--- src/rtl/mult_ctrl.sv ---
// rtl/mult_ctrl.sv - shift-add multiplier control FSM (optional macro: MULT_CTRL_ACK_EN)
module mult_ctrl #(
    parameter int SIZE = 32
) (
    input  logic clk,
    input  logic reset,
    input  logic start,
    input  logic b_lsb,
`ifdef MULT_CTRL_ACK_EN
    input  logic ack,
`endif
    output logic a_sel,
    output logic b_sel,
    output logic prod_sel,
    output logic add_sel,
    output logic enable,
    output logic busy,
    output logic done
);

    // One extra bit so the counter can never wrap inside SIZE iterations.
    localparam int CW = $clog2(SIZE) + 1;
    localparam logic [CW-1:0] lastCnt = CW'(SIZE - 1);
    localparam logic [CW-1:0] oneCnt  = CW'(1);

    typedef enum logic [1:0] {
        IDLE = 2'd0,
        LOAD = 2'd1,
        CALC = 2'd2,
        DONE = 2'd3
    } stateT;

    stateT          state;
    stateT          nextState;
    logic [CW-1:0]  cnt;
    // b_lsb is the LSB B will hold after the edge; lsbQ is the LSB of the current B register.
    logic           lsbQ;

    // State register
    always_ff @(posedge clk or negedge reset) begin
        if (!reset) begin
            state <= IDLE;
        end else begin
            state <= nextState;
        end
    end

    // Iteration counter and registered copy of the current B LSB
    always_ff @(posedge clk or negedge reset) begin
        if (!reset) begin
            cnt  <= '0;
            lsbQ <= 1'b0;
        end else begin
            case (state)
                LOAD: begin
                    cnt  <= '0;
                    lsbQ <= b_lsb;
                end
                CALC: begin
                    cnt  <= cnt + oneCnt;
                    lsbQ <= b_lsb;
                end
                default: begin
                    cnt  <= cnt;
                    lsbQ <= lsbQ;
                end
            endcase
        end
    end

    // Next-state logic; start is only looked at in IDLE, so it is never queued
    always_comb begin
        nextState = state;
        case (state)
            IDLE: if (start) nextState = LOAD;
            LOAD: nextState = CALC;
            CALC: if (cnt == lastCnt) nextState = DONE;
            DONE: begin
`ifdef MULT_CTRL_ACK_EN
                if (ack) nextState = IDLE;
`else
                nextState = IDLE;
`endif
            end
            default: nextState = IDLE;
        endcase
    end

    // Output decode from registered state only
    always_comb begin
        a_sel    = 1'b0;
        b_sel    = 1'b0;
        prod_sel = 1'b0;
        add_sel  = 1'b0;
        enable   = 1'b0;
        busy     = 1'b0;
        done     = 1'b0;
        case (state)
            LOAD: begin
                enable = 1'b1;
                busy   = 1'b1;
            end
            CALC: begin
                a_sel    = 1'b1;
                b_sel    = 1'b1;
                prod_sel = 1'b1;
                add_sel  = lsbQ;
                enable   = 1'b1;
                busy     = 1'b1;
            end
            DONE: begin
                done = 1'b1;
            end
            default: begin
            end
        endcase
    end

endmodule

--- config.mk ---
export PLATFORM = asap7
export DESIGN_NAME = mult_ctrl
export DESIGN_NICKNAME = d
export VERILOG_FILES = /design/src/rtl/mult_ctrl.sv
export SDC_FILE = /design/constraint.sdc
export NUM_CORES = 1
export LEC_CHECK = 0
export ABC_AREA = 0
export BUFFER_PORTS_ARGS = -buffer_cell BUFx2_ASAP7_75t_R
export CORE_MARGIN = 2.5
export CORE_UTILIZATION = 30
export CORNER = WC
export DETAILED_ROUTE_END_ITERATION = 16
export PLACE_DENSITY = 0.51
export SYNTH_ARGS = -nofsm -noshare
export SYNTH_HDL_FRONTEND = slang
export SYNTH_SLANG_ARGS = --single-unit
--- constraint.sdc ---
# times in ps, capacitances in fF
create_clock -name clk -period 385 [get_ports clk]
set_clock_uncertainty 10 [all_clocks]
set_input_delay 57.75 -clock clk [delete_from_list [all_inputs] [get_ports clk]]
set_output_delay 57.75 -clock clk [all_outputs]
set_load 2 [all_outputs]
**Yosys cells after proc, flatten, opt, wreduce, memory -nomap -nowiden**

Index checks and enable logic that the tools add are counted.

- Bits in registers: 9
- Input bits: 4
- Output and inout port bits: 7
- Logic and storage cells: 22

- Add/sub/neg operators: 1
- Equal/unequal tests: 6
- Multiplexer cells: 8
- Reduce and logical (&&, ||, !) cells: 4

Operators by type and width:

| operator | number |
|---|---|
| one-hot mux 6 bit (2 select lines) | 1 |
| one-hot mux 2 bit (4 select lines) | 1 |
| adder 6 x 1 -> 6 bit (second input constant) | 1 |
| equality test 6 x 5 -> 1 bit (second input constant) | 1 |
| equality test 2 bit (second input constant) | 2 |
| 2-to-1 mux 1 bit | 4 |
| 2-to-1 mux 2 bit | 2 |
| != test 2 bit (second input constant) | 2 |
| equality test 2 x 1 -> 1 bit (second input constant) | 1 |
| logical NOT 2 bit | 1 |
| AND reduction 2 bit | 1 |
| nonzero test 2 bit | 1 |
| OR reduction 2 bit | 1 |

**Depth between registers and ports, before layout**

Gate-level depths: netlist of run 1.

- Depth in word-level cells: 3
- Depth in mapped cells: 6
- Gate-level depth less buffers: 4

**Least setup slack after synthesis of run 1**

No wires, ideal clock.

- Path kind: register to register
- From: reg state[1]
- To: reg cnt[1]
- Data arrival time: 287.9 ps
- Data required time: 341.7 ps
- Path slack: 53.8 ps
- Stages on the path, launching flop included: 7
- Path buffers: 2
- Clock period less this slack: 331.2 ps
- Cells stage by stage: DFFASRHQNx1 > BUFx6f > INVx1 > AND3x1 > AO21x1 > AO32x1 > BUFx2

- Word-level cells in the longest chain between the ends: 2

Ends and longest elaborated chain:

| item | line | RTL |
|---|---|---|
| start, declared | 33 | `stateT state;` |
| start signal, assigned | 44 | `state <= nextState;` |
| equality test 2 bit / equality test 2 x 1 -> 1 bit (equally long branches) | 54 | `case (state)` |
| one-hot mux 6 bit (2 select lines) / nonzero test 2 bit (equally long branches) | -- |  |
| end signal, assigned | 60 | `cnt <= cnt + oneCnt;` |
| end signal, assigned | 64 | `cnt <= cnt;` |
| end, declared | 35 | `logic [CW-1:0] cnt;` |

Several ways; a longest one is shown, not always the timed one.
A chain may end at the register's enable or synchronous reset.

**Worst setup path after layout of run 1**

- From: reg state[0]
- To: out busy

- Word-level cells in the longest chain between the ends: 3

Ends and longest elaborated chain:

| item | line | RTL |
|---|---|---|
| equality test 2 bit / equality test 2 x 1 -> 1 bit (equally long branches) | 98 | `case (state)` |
| OR reduction 2 bit (no line) * | -- |  |
| 2-to-1 mux 1 bit * | 98 |  |
| end, declared | 17 | `output logic busy,` |

Mark *: on every way between the ends. The rest lies on a longest branch, timed or not.

==> impl_metrics.yaml, run 1 <==
cells_and_area:
  antenna-diode-count: 0
  nNetsFinal: 85
  layout.cell_area.non_filler_um2: 10.1
  syn_to_final_growth_pct: 30.3
  core_util_final_pct: 41.6
  fill_cells: 140
  final_layout_size_suffix_gt1_share_pct: 37.5
  multi_input_area_um2: 3.43
  regArea_um2: 3.41
outcome:
  status: "complete, no violations"
timing:
  fmax_achieved_mhz: 2690
  post_layout_min_period_ps: 372
  finalSetupViolCount: 0
  final_hold_violation_count: 0
  worst_hold_slack_ps: 9.26
  worst_pin_slew_ps: 82.4
  rsz0062_at_grt: "true"
  maxSlewViolCount: 0
  max_slew_margin_pct: 74.2
  fin_worst_setup_slack_ps: 12.9
  fin_crit_sh_pct: 96.7
clock_network:
  clk_pin_slew_worst_paths_ps: 29
  cts.sink_count: 9
  cts_buffers: 3
  cts_tree: "built"
  clock_path_buffers: 2
  worst_skew_pair_later_pin_latency_ps: 57
  clockRootBuffer: "BUFx2_ASAP7_75t_R"
  maximum_level_of_the_cts_h_tree: 1
logic_synthesis:
  synth_top_cell_by_area: "DFFASRHQNx1_ASAP7_75t_R"
  ys_seq_elements: 9
  largest_cells_by_area_after_synthesis: "DFFASRHQNx1_ASAP7_75t_R 44%, AO21x1_ASAP7_75t_R 5.6%, NOR2x1_ASAP7_75t_R 5.6%"
  avgSynthCellArea_um2: 0.132
  synth.yosys.seq_area_share_pct: 43.8
  synth.top_cell.area_share_pct: 43.8
  synth.cell_area_um2: 7.79
  synth_warnings: 1
  synth.distinct_cells: 21
  postSynthCellCount: 59
die:
  num_rows: 18
  core_area_um2: 24.4
  die_height_um: 10.1
  floorplan.io_pins: 11
  floorplan.initialDensity_pct: 31.9
  design.die.area_um2: 102
  die_w_um: 10.1
route:
  drt_iter0_markers: 16
  m2Wirelength_um: 67
  vias: 569
  antenna_violating_nets_post_route: 0
  route.m4.wl_um: 8
  wire_per_inst_um: 1.29
  detailroute.wirelength.m3_um: 65
  total_wire_length_after_detailed_routing_um: 150
  number_of_detailed_route_iterations_in_the_first_pass: 2
  drc: 0
  viasPerCell: 4.91
worst_setup_path:
  critical_path.reg2reg.startpoint: "state[1]"
  path_class: "reg -> out"
  setup.worst_path.start: "state[0]"
  reg2regPathDepth: 4
  worst_ep_required_time_ps: 317
  crit_arrival_ps: 304
  reg2reg_setup_slack_ps: 39
  category_of_the_worst_setup_path_launch_point: "flip-flop"
  worst_reg2reg_path_endpoint: "cnt[2]"
  crit_fanout: 12
  crit_path_end_kind: "output port"
flow_run:
  cap_violations: 0
power_and_ir_drop:
  vdd_ir_drop_max_mv: 5.10
  power_frac_seq_pct: 29.3
  power_frac_clock_pct: 12.5
  power.net_switching_mw: 0.0516
  combPwrFrac_pct: 58.2
  cellLeakagePower_nw: 93.4
  p_total_mw: 0.128
  internal_power_mw: 0.0764
  power_density_nw_per_um2: 12600
  switching_part_of_the_total_power_pct: 40.3
worst_hold_path:
  hold_class: "in -> async"
global_routing:
  vias_in_the_first_global_route: 527
  pin_count_of_the_biggest_net_entering_global_routing: 13
  grt_first_pass_wirelength_um: 249
  grt.total_usage_pct: 1.96
  grt.overflow.total: 0
placement:
  hpwl_um: 120
  post_dp_area_um2: 9.62
  finalWeightedCongestion: 0.433
  dpl_worst_slack_ps: 53.6
  placement.io_buffers: 10
[through the flow]
stage          instances  TNS (ps)
2_1_floorplan         67         0
3_3_place_gp         110         0
3_5_place_dp         110         0
4_1_cts              116         0
5_1_grt              116    -0.441
6_report             116         0
[repair_timing]
item / in CTS / in global routing
setup buffers: 1 / 0
gates resized for setup: 1 / 3
endpoints found under the hold margin: 9 / 0
hold buffers: 1 / 0
endpoints found under the setup margin: 6 / 2
[cell usage after synthesis]
library cell,instances
DFFASRHQNx1_ASAP7_75t_R,9
INVx1_ASAP7_75t_R,9
AO21x1_ASAP7_75t_R,5
BUFx2_ASAP7_75t_R,5
NOR2x1_ASAP7_75t_R,5
AND4x1_ASAP7_75t_R,4
AND2x2_ASAP7_75t_R,3
AND3x1_ASAP7_75t_R,3
AO21x2_ASAP7_75t_R,2
OR3x1_ASAP7_75t_R,2
XOR2x2_ASAP7_75t_R,2
AO32x1_ASAP7_75t_R,1
BUFx6f_ASAP7_75t_R,1
NAND2x1_ASAP7_75t_R,1
OA211x2_ASAP7_75t_R,1
OA21x2_ASAP7_75t_R,1
OAI21x1_ASAP7_75t_R,1
OR4x1_ASAP7_75t_R,1
OR4x2_ASAP7_75t_R,1
TIEHIx1_ASAP7_75t_R,1
XNOR2x2_ASAP7_75t_R,1
[layout make-up]
cell class / count / share of cell area, %
clock buffers: 4 / 2.87
inverters: 9 / 3.88
multi-input cells: 34 / 33.8
flip-flops and latches: 9 / 33.6
well taps: 36 / 10.3
tie cells: 9 / 3.88
repair buffers: 15 / 11.6
[critical path, cell delays in order, from the launching register on]
cell	delay, ps
DFFASRHQNx1_ASAP7_75t_R	104
BUFx6f_ASAP7_75t_R	45
XOR2x2_ASAP7_75t_R	60
BUFx2_ASAP7_75t_R	36
[flip-flops by register name, summed over array words and instances, names as in the netlist]
register  flops
cnt           6
state         2
lsbQ          1
[power by group through the flow]
| stage | Sequential (mW) | Combinational [mW] | Clock (mW) |
|---|---|---|---|
| floorplan | 0.0385 | 0.0611 | 0 |
| global placement | 0.0385 | 0.0714 | 0 |
| detailed placement | 0.0388 | 0.0713 | 0 |
| CTS | 0.0375 | 0.0741 | 0.0163 |
| global route | 0.0384 | 0.0789 | 0.0175 |
| finish | 0.0375 | 0.0746 | 0.0160 |
[layer usage]
metal / share of wire [%] / vias up / track usage [%]
M7: 0 / - / 0
M3: 43 / 28 / 3.27
M6: 0 / 0 / 0
M2: 45 / 306 / 4.44
M5: 5.3 / 0 / 0.973
M1: - / 224 / -
M4: 5.3 / 11 / 1.00
[layout by cell type, fill, tap and decap left out, types with 2 or more instances in the layout]
master	instances
AND2x2_ASAP7_75t_R	3
INVx1_ASAP7_75t_R	9
NOR2x1_ASAP7_75t_R	5
OR3x1_ASAP7_75t_R	2
XOR2x2_ASAP7_75t_R	2
AND3x1_ASAP7_75t_R	3
TIEHIx1_ASAP7_75t_R	9
AO21x1_ASAP7_75t_R	5
BUFx2_ASAP7_75t_R	17
AND4x1_ASAP7_75t_R	4
DFFASRHQNx1_ASAP7_75t_R	9
AO21x2_ASAP7_75t_R	2
[how the worst max path moves through the flow]
stage	endpoint	slack [ps]
3_5_place_dp	cnt[5]	54
4_1_cts	busy	3
6_report	busy	13
2_1_floorplan	cnt[1]	54
5_1_grt	add_sel	-0.4
3_3_place_gp	cnt[5]	54
[logic make-up after synthesis]
family / after synthesis / share of synthesized area, %
simple gates: 20 / 23.8
buf+inv: 15 / 11.6
compound gates: 11 / 14.0
flops: 9 / 43.8
xor+xnor: 3 / 6.18
other cells: 1 / 0.562
Power figures use the tool's default switching activity.
==> inputs of run 2 (changes only) <==
--- a/config.mk
+++ b/config.mk
@@ -6,12 +6,13 @@
 export NUM_CORES = 1
 export LEC_CHECK = 0
 export ABC_AREA = 0
+export ABC_CLOCK_PERIOD_IN_PS = 385
 export BUFFER_PORTS_ARGS = -buffer_cell BUFx2_ASAP7_75t_R
 export CORE_MARGIN = 2.5
-export CORE_UTILIZATION = 30
+export CORE_UTILIZATION = 40
 export CORNER = WC
 export DETAILED_ROUTE_END_ITERATION = 16
-export PLACE_DENSITY = 0.51
+export PLACE_DENSITY = 0.63
 export SYNTH_ARGS = -nofsm -noshare
 export SYNTH_HDL_FRONTEND = slang
 export SYNTH_SLANG_ARGS = --single-unit
==> run 2 against run 1 <==
Die area decreased by 13%; clock power about the same; sequential cell count unchanged; worst hold slack about the same.
==> impl_metrics.yaml, run 2 (synthesis gave the netlist of run 1 again) <==
timing:
  final_hold_violation_count: 0
  finalSetupViolCount: 0
  max_slew_margin_pct: 76.8
  fin_crit_sh_pct: 98.8
  maxSlewViolCount: 0
  post_layout_min_period_ps: 380
  worst_pin_slew_ps: 74.1
  fmax_achieved_mhz: 2630
  worst_hold_slack_ps: 9.21
  totalNegativeSetupSlack_ps: 0
  rsz0062_at_grt: "true"
flow_run:
  cap_violations: 0
global_routing:
  grt.overflow.total: 0
  grt_first_pass_wirelength_um: 245
  grt.total_usage_pct: 2.27
  vias_in_the_first_global_route: 534
  pin_count_of_the_biggest_net_entering_global_routing: 13
worst_setup_path:
  category_of_the_worst_setup_path_launch_point: "flip-flop"
  timing.critical_path.slowest_stage_cell: "DFFASRHQNx1_ASAP7_75t_R"
  path_class: "reg -> out"
  crit_arrival_ps: 313
  cpMostUsedCell: "BUFx3_ASAP7_75t_R"
  cells_along_the_critical_path: "BUFx3 > XOR2x2 > BUFx3"
  worst_ep_required_time_ps: 317
  crit_path_end_kind: "output port"
  critical_path.max_stage_delay_ps: 117
  crit_fanout: 5
die:
  floorplan.io_pins: 11
  num_rows: 15
  floorplan.initialDensity_pct: 44.5
  die_height_um: 9.41
  core_area_um2: 17.5
  design.die.area_um2: 88.6
  die_w_um: 9.41
power_and_ir_drop:
  power_density_nw_per_um2: 13000
  power_frac_clock_pct: 11.8
  vdd_ir_drop_max_mv: 4.68
  switching_part_of_the_total_power_pct: 39.5
  cellLeakagePower_nw: 95.9
  internal_power_mw: 0.0802
  p_total_mw: 0.133
  power.net_switching_mw: 0.0524
  combPwrFrac_pct: 59.2
  power_frac_seq_pct: 29.0
clock_network:
  cts.sink_count: 9
  clock_path_buffers: 2
  worst_skew_pair_later_pin_latency_ps: 57
  cts_tree: "built"
  clockRootBuffer: "BUFx2_ASAP7_75t_R"
  clk_pin_slew_worst_paths_ps: 28
  cts_buffers: 3
  maximum_level_of_the_cts_h_tree: 1
route:
  drt_iter0_markers: 15
  number_of_detailed_route_iterations_in_the_first_pass: 2
  antenna_violating_nets_post_route: 0
  drc: 0
  m2Wirelength_um: 57
  wire_per_inst_um: 1.33
  vias: 561
  detailroute.wirelength.m3_um: 73
  total_wire_length_after_detailed_routing_um: 150
  viasPerCell: 4.96
  route.m4.wl_um: 11
cells_and_area:
  layout.cells.most_common: "BUFx2_ASAP7_75t_R"
  antenna-diode-count: 0
  largest_registers: "cnt (6), state (2), lsbQ (1)"
  largest_register_ffs: 6
  fill_cells: 97
  most_frequent_cells_in_the_layout: "18 x BUFx2_ASAP7_75t_R, 9 x DFFASRHQNx1_ASAP7_75t_R, 9 x TIEHIx1_ASAP7_75t_R"
  nNetsFinal: 88
  final_layout_size_suffix_gt1_share_pct: 41.0
  max_flop_register: "cnt"
  syn_to_final_growth_pct: 30.7
worst_hold_path:
  hold_class: "in -> async"
placement:
  placement.io_buffers: 10
  hpwl_um: 118
  finalWeightedCongestion: 0.463
outcome:
  status: "complete, no violations"
==> run 2: cell types whose count changed in the layout (fill, tap and decap cells not counted), sizes merged <==
cell	previous run	this run
BUF	19	22
==> run 2: worst paths after layout <==
| kind | from | slack (ps) | end | cells after the start |
|---|---|---|---|---|
| hold / removal | reset | 9 | cnt[4] | 2 |
| hold reg to reg | lsbQ | 105 | lsbQ | 2 |
| setup reg to reg | state[1] | 17 | cnt[2] | 4 |
| setup / recovery | state[1] | 5 | busy | 3 |
| min in group clk | b_lsb | 20 | lsbQ | 2 |
| max in group asynchronous | reset | 333 | cnt[0] | 2 |
==> run 2: timing repair <==
item,4_1_cts,5_1_grt
setup endpoints to repair,6,6
setup buffers,1,3
gates resized for setup,2,3
hold endpoints to repair,9,0
hold buffers,1,0
==> run 2: critical path, delay by kind of cell, from the launching register on <==
family	cells	cell delay (ps)
DFF	1	117
xor gates and xnor gates	1	58
buffers and inverters	2	80
==> run 2: area by class of cell <==
class                   count  area (um^2)  share of cell area, %
inverters                   9        0.408                   4.01
multi-input cells          34         3.43                   33.7
repair buffers             18         1.37                   13.5
flip-flops and latches      9         3.41                   33.5
clock buffers               4        0.292                   2.87
well taps                  30        0.875                   8.60
tie cells                   9        0.394                   3.87
==> run 2: routing by layer <==
metal	global-route usage, %	vias up	share of wire (%)
M7	0	-	0
M6	0	0	0
M5	1.30	0	5.3
M4	1.15	11	7.3
M3	4.19	26	49
M2	4.51	294	38
M1	-	230	-
==> run 2: power by group through the flow <==
stage                     Sequential [mW]  Combinational (mW)  Clock [mW]
after floorplan                    0.0385              0.0611           0
after global placement             0.0391              0.0709           0
after detailed placement           0.0392              0.0709           0
after CTS                          0.0382              0.0739      0.0162
after global routing               0.0392              0.0830      0.0170
final                              0.0385              0.0786      0.0157
==> run 2: stage by stage <==
step | instance area (um^2) | utilization (%) | std cells | setup slack [ps]
detailed placement | 9.45 | 54.0 | 104 | 47.2
CTS | 9.91 | 56.7 | 110 | 1.97
finish | 10.2 | 58.2 | 113 | 4.56
global placement | 9.45 | 54.0 | 104 | 51.8
floorplan | 8.14 | - | 67 | 53.8
global route | 10.2 | 58.2 | 113 | -6.47
==> inputs of run 3 (changes only) <==
--- a/config.mk
+++ b/config.mk
@@ -8,11 +8,13 @@
 export ABC_AREA = 0
 export ABC_CLOCK_PERIOD_IN_PS = 385
 export BUFFER_PORTS_ARGS = -buffer_cell BUFx2_ASAP7_75t_R
+export CELL_PAD_IN_SITES_DETAIL_PLACEMENT = 0
+export CELL_PAD_IN_SITES_GLOBAL_PLACEMENT = 1
 export CORE_MARGIN = 2.5
 export CORE_UTILIZATION = 40
 export CORNER = WC
 export DETAILED_ROUTE_END_ITERATION = 16
-export PLACE_DENSITY = 0.63
+export PLACE_DENSITY = 0.76
 export SYNTH_ARGS = -nofsm -noshare
 export SYNTH_HDL_FRONTEND = slang
 export SYNTH_SLANG_ARGS = --single-unit
==> run 3 against run 2 <==
Utilization fell by 1.4 points; worst hold slack improved by 1.6 ps; fmax rose by 3.1%; critical endpoint is now enable; via count rose by 0.18%; combinational power fell by 6.7%; critical path type unchanged; sequential cell count did not move; final area fell by 2.4%.
==> impl_metrics.yaml, run 3 (synthesis gave the netlist of run 1 again) <==
outcome:
  status: "complete, no violations"
route:
  antenna_violating_nets_post_route: 0
  viasPerCell: 5.11
  route.m4.wl_um: 10
  vias: 562
  drt_iter0_markers: 5
  wire_per_inst_um: 1.27
  m2Wirelength_um: 49
  number_of_detailed_route_iterations_in_the_first_pass: 3
  detailroute.wirelength.m3_um: 67
  total_wire_length_after_detailed_routing_um: 140
  drc: 0
power_and_ir_drop:
  p_total_mw: 0.126
  internal_power_mw: 0.0754
  switching_part_of_the_total_power_pct: 39.9
  power_frac_clock_pct: 11.9
  combPwrFrac_pct: 58.3
  power_density_nw_per_um2: 12700
  power_frac_seq_pct: 29.8
  cellLeakagePower_nw: 91.9
  power.net_switching_mw: 0.0502
  vdd_ir_drop_max_mv: 3.85
global_routing:
  vias_in_the_first_global_route: 553
  grt_first_pass_wirelength_um: 230
  grt.overflow.total: 0
  pin_count_of_the_biggest_net_entering_global_routing: 13
  grt.total_usage_pct: 2.11
die:
  die_w_um: 9.41
  die_height_um: 9.41
  num_rows: 15
  design.die.area_um2: 88.6
  floorplan.initialDensity_pct: 44.5
  core_area_um2: 17.5
  floorplan.io_pins: 11
cells_and_area:
  syn_to_final_growth_pct: 27.5
  antenna-diode-count: 0
  most_frequent_cells_in_the_layout: "18 x BUFx2_ASAP7_75t_R, 9 x INVx1_ASAP7_75t_R, 9 x DFFASRHQNx1_ASAP7_75t_R, 9 x TIEHIx1_ASAP7_75t_R"
  final_layout_size_suffix_gt1_share_pct: 37.5
  fill_cells: 96
  layout.cells.most_common: "BUFx2_ASAP7_75t_R"
  multi_input_area_um2: 3.43
  max_flop_register: "cnt"
  nNetsFinal: 85
  largest_registers: "cnt (6), state (2), lsbQ (1)"
  stdcell_count: 110
  regArea_um2: 3.41
  largest_register_ffs: 6
clock_network:
  worst_skew_pair_later_pin_latency_ps: 56
  cts.sink_count: 9
  clock_path_buffers: 2
  cts_tree: "built"
  clk_pin_slew_worst_paths_ps: 26
  maximum_level_of_the_cts_h_tree: 1
  clockRootBuffer: "BUFx2_ASAP7_75t_R"
  cts_buffers: 3
timing:
  fmax_achieved_mhz: 2710
  rsz0062_at_grt: "false"
  fin_crit_sh_pct: 95.9
  finalSetupViolCount: 0
  totalNegativeSetupSlack_ps: 0
  max_slew_margin_pct: 74.1
  worst_pin_slew_ps: 82.8
  maxSlewViolCount: 0
  post_layout_min_period_ps: 369
  fin_worst_setup_slack_ps: 15.9
  final_hold_violation_count: 0
placement:
  dpl_worst_slack_ps: 52.8
  hpwl_um: 119
  place_inst: 104
  placement.io_buffers: 10
  finalWeightedCongestion: 0.456
worst_setup_path:
  crit_path_end_kind: "output port"
  path_class: "reg -> out"
  worst_ep_required_time_ps: 317
  crit_arrival_ps: 301
  category_of_the_worst_setup_path_launch_point: "flip-flop"
  crit_fanout: 5
flow_run:
  cap_violations: 0
worst_hold_path:
  hold_class: "in -> async"
## run 3: worst paths after layout
check	slack (ps)	depth (start not counted)	start	to
setup / recovery	16	3	state[1]	enable
hold / removal	11	2	reset	lsbQ
setup reg to reg	41	4	state[1]	cnt[2]
hold reg to reg	103	2	lsbQ	lsbQ
max in group asynchronous	332	2	reset	state[0]
min in group clk	22	2	b_lsb	lsbQ
## run 3: repair_timing
item,in CTS,in global routing
setup buffers,1,0
endpoints found under the hold margin,9,0
hold buffers,1,0
endpoints found under the setup margin,6,2
resized for setup,1,1
pin swaps,0,0
## run 3: final cells by class
class	count	share of cell area [%]
clock buffers	4	2.94
inverters	9	3.96
multi-input cells	34	34.5
flip-flops and latches	9	34.4
well taps	30	8.81
tie cells	9	3.96
repair buffers	15	11.5
## run 3: per-stage QoR
step           area, um^2  hold slack [ps]  utilization (%)
5_1_grt              9.93             10.1             56.8
2_1_floorplan        8.14             19.5                -
4_1_cts              9.90             11.4             56.6
3_5_place_dp         9.45             53.8             54.0
6_report             9.93             10.8             56.8
3_3_place_gp         9.45             54.1             54.0
## run 3: critical path: stages (launching register included)
cell and delay [ps]:
DFFASRHQNx1_ASAP7_75t_R 99, BUFx2_ASAP7_75t_R 50, XOR2x2_ASAP7_75t_R 61, BUFx2_ASAP7_75t_R 36
## run 3: metal layers
layer | track usage [%] | share of wire, %
M2 | 3.97 | 35
M3 | 4.09 | 48
M4 | 0.690 | 7.1
M5 | 1.58 | 8.6
M6 | 0 | 0
M7 | 0 | 0
## run 3: power by group through the flow
stage / sequential [mW] / clock, mW / combinational, mW
finish: 0.0374 / 0.0150 / 0.0733
global route: 0.0382 / 0.0160 / 0.0777
CTS: 0.0374 / 0.0153 / 0.0743
detailed placement: 0.0387 / 0 / 0.0714
global placement: 0.0386 / 0 / 0.0713
floorplan: 0.0385 / 0 / 0.0611
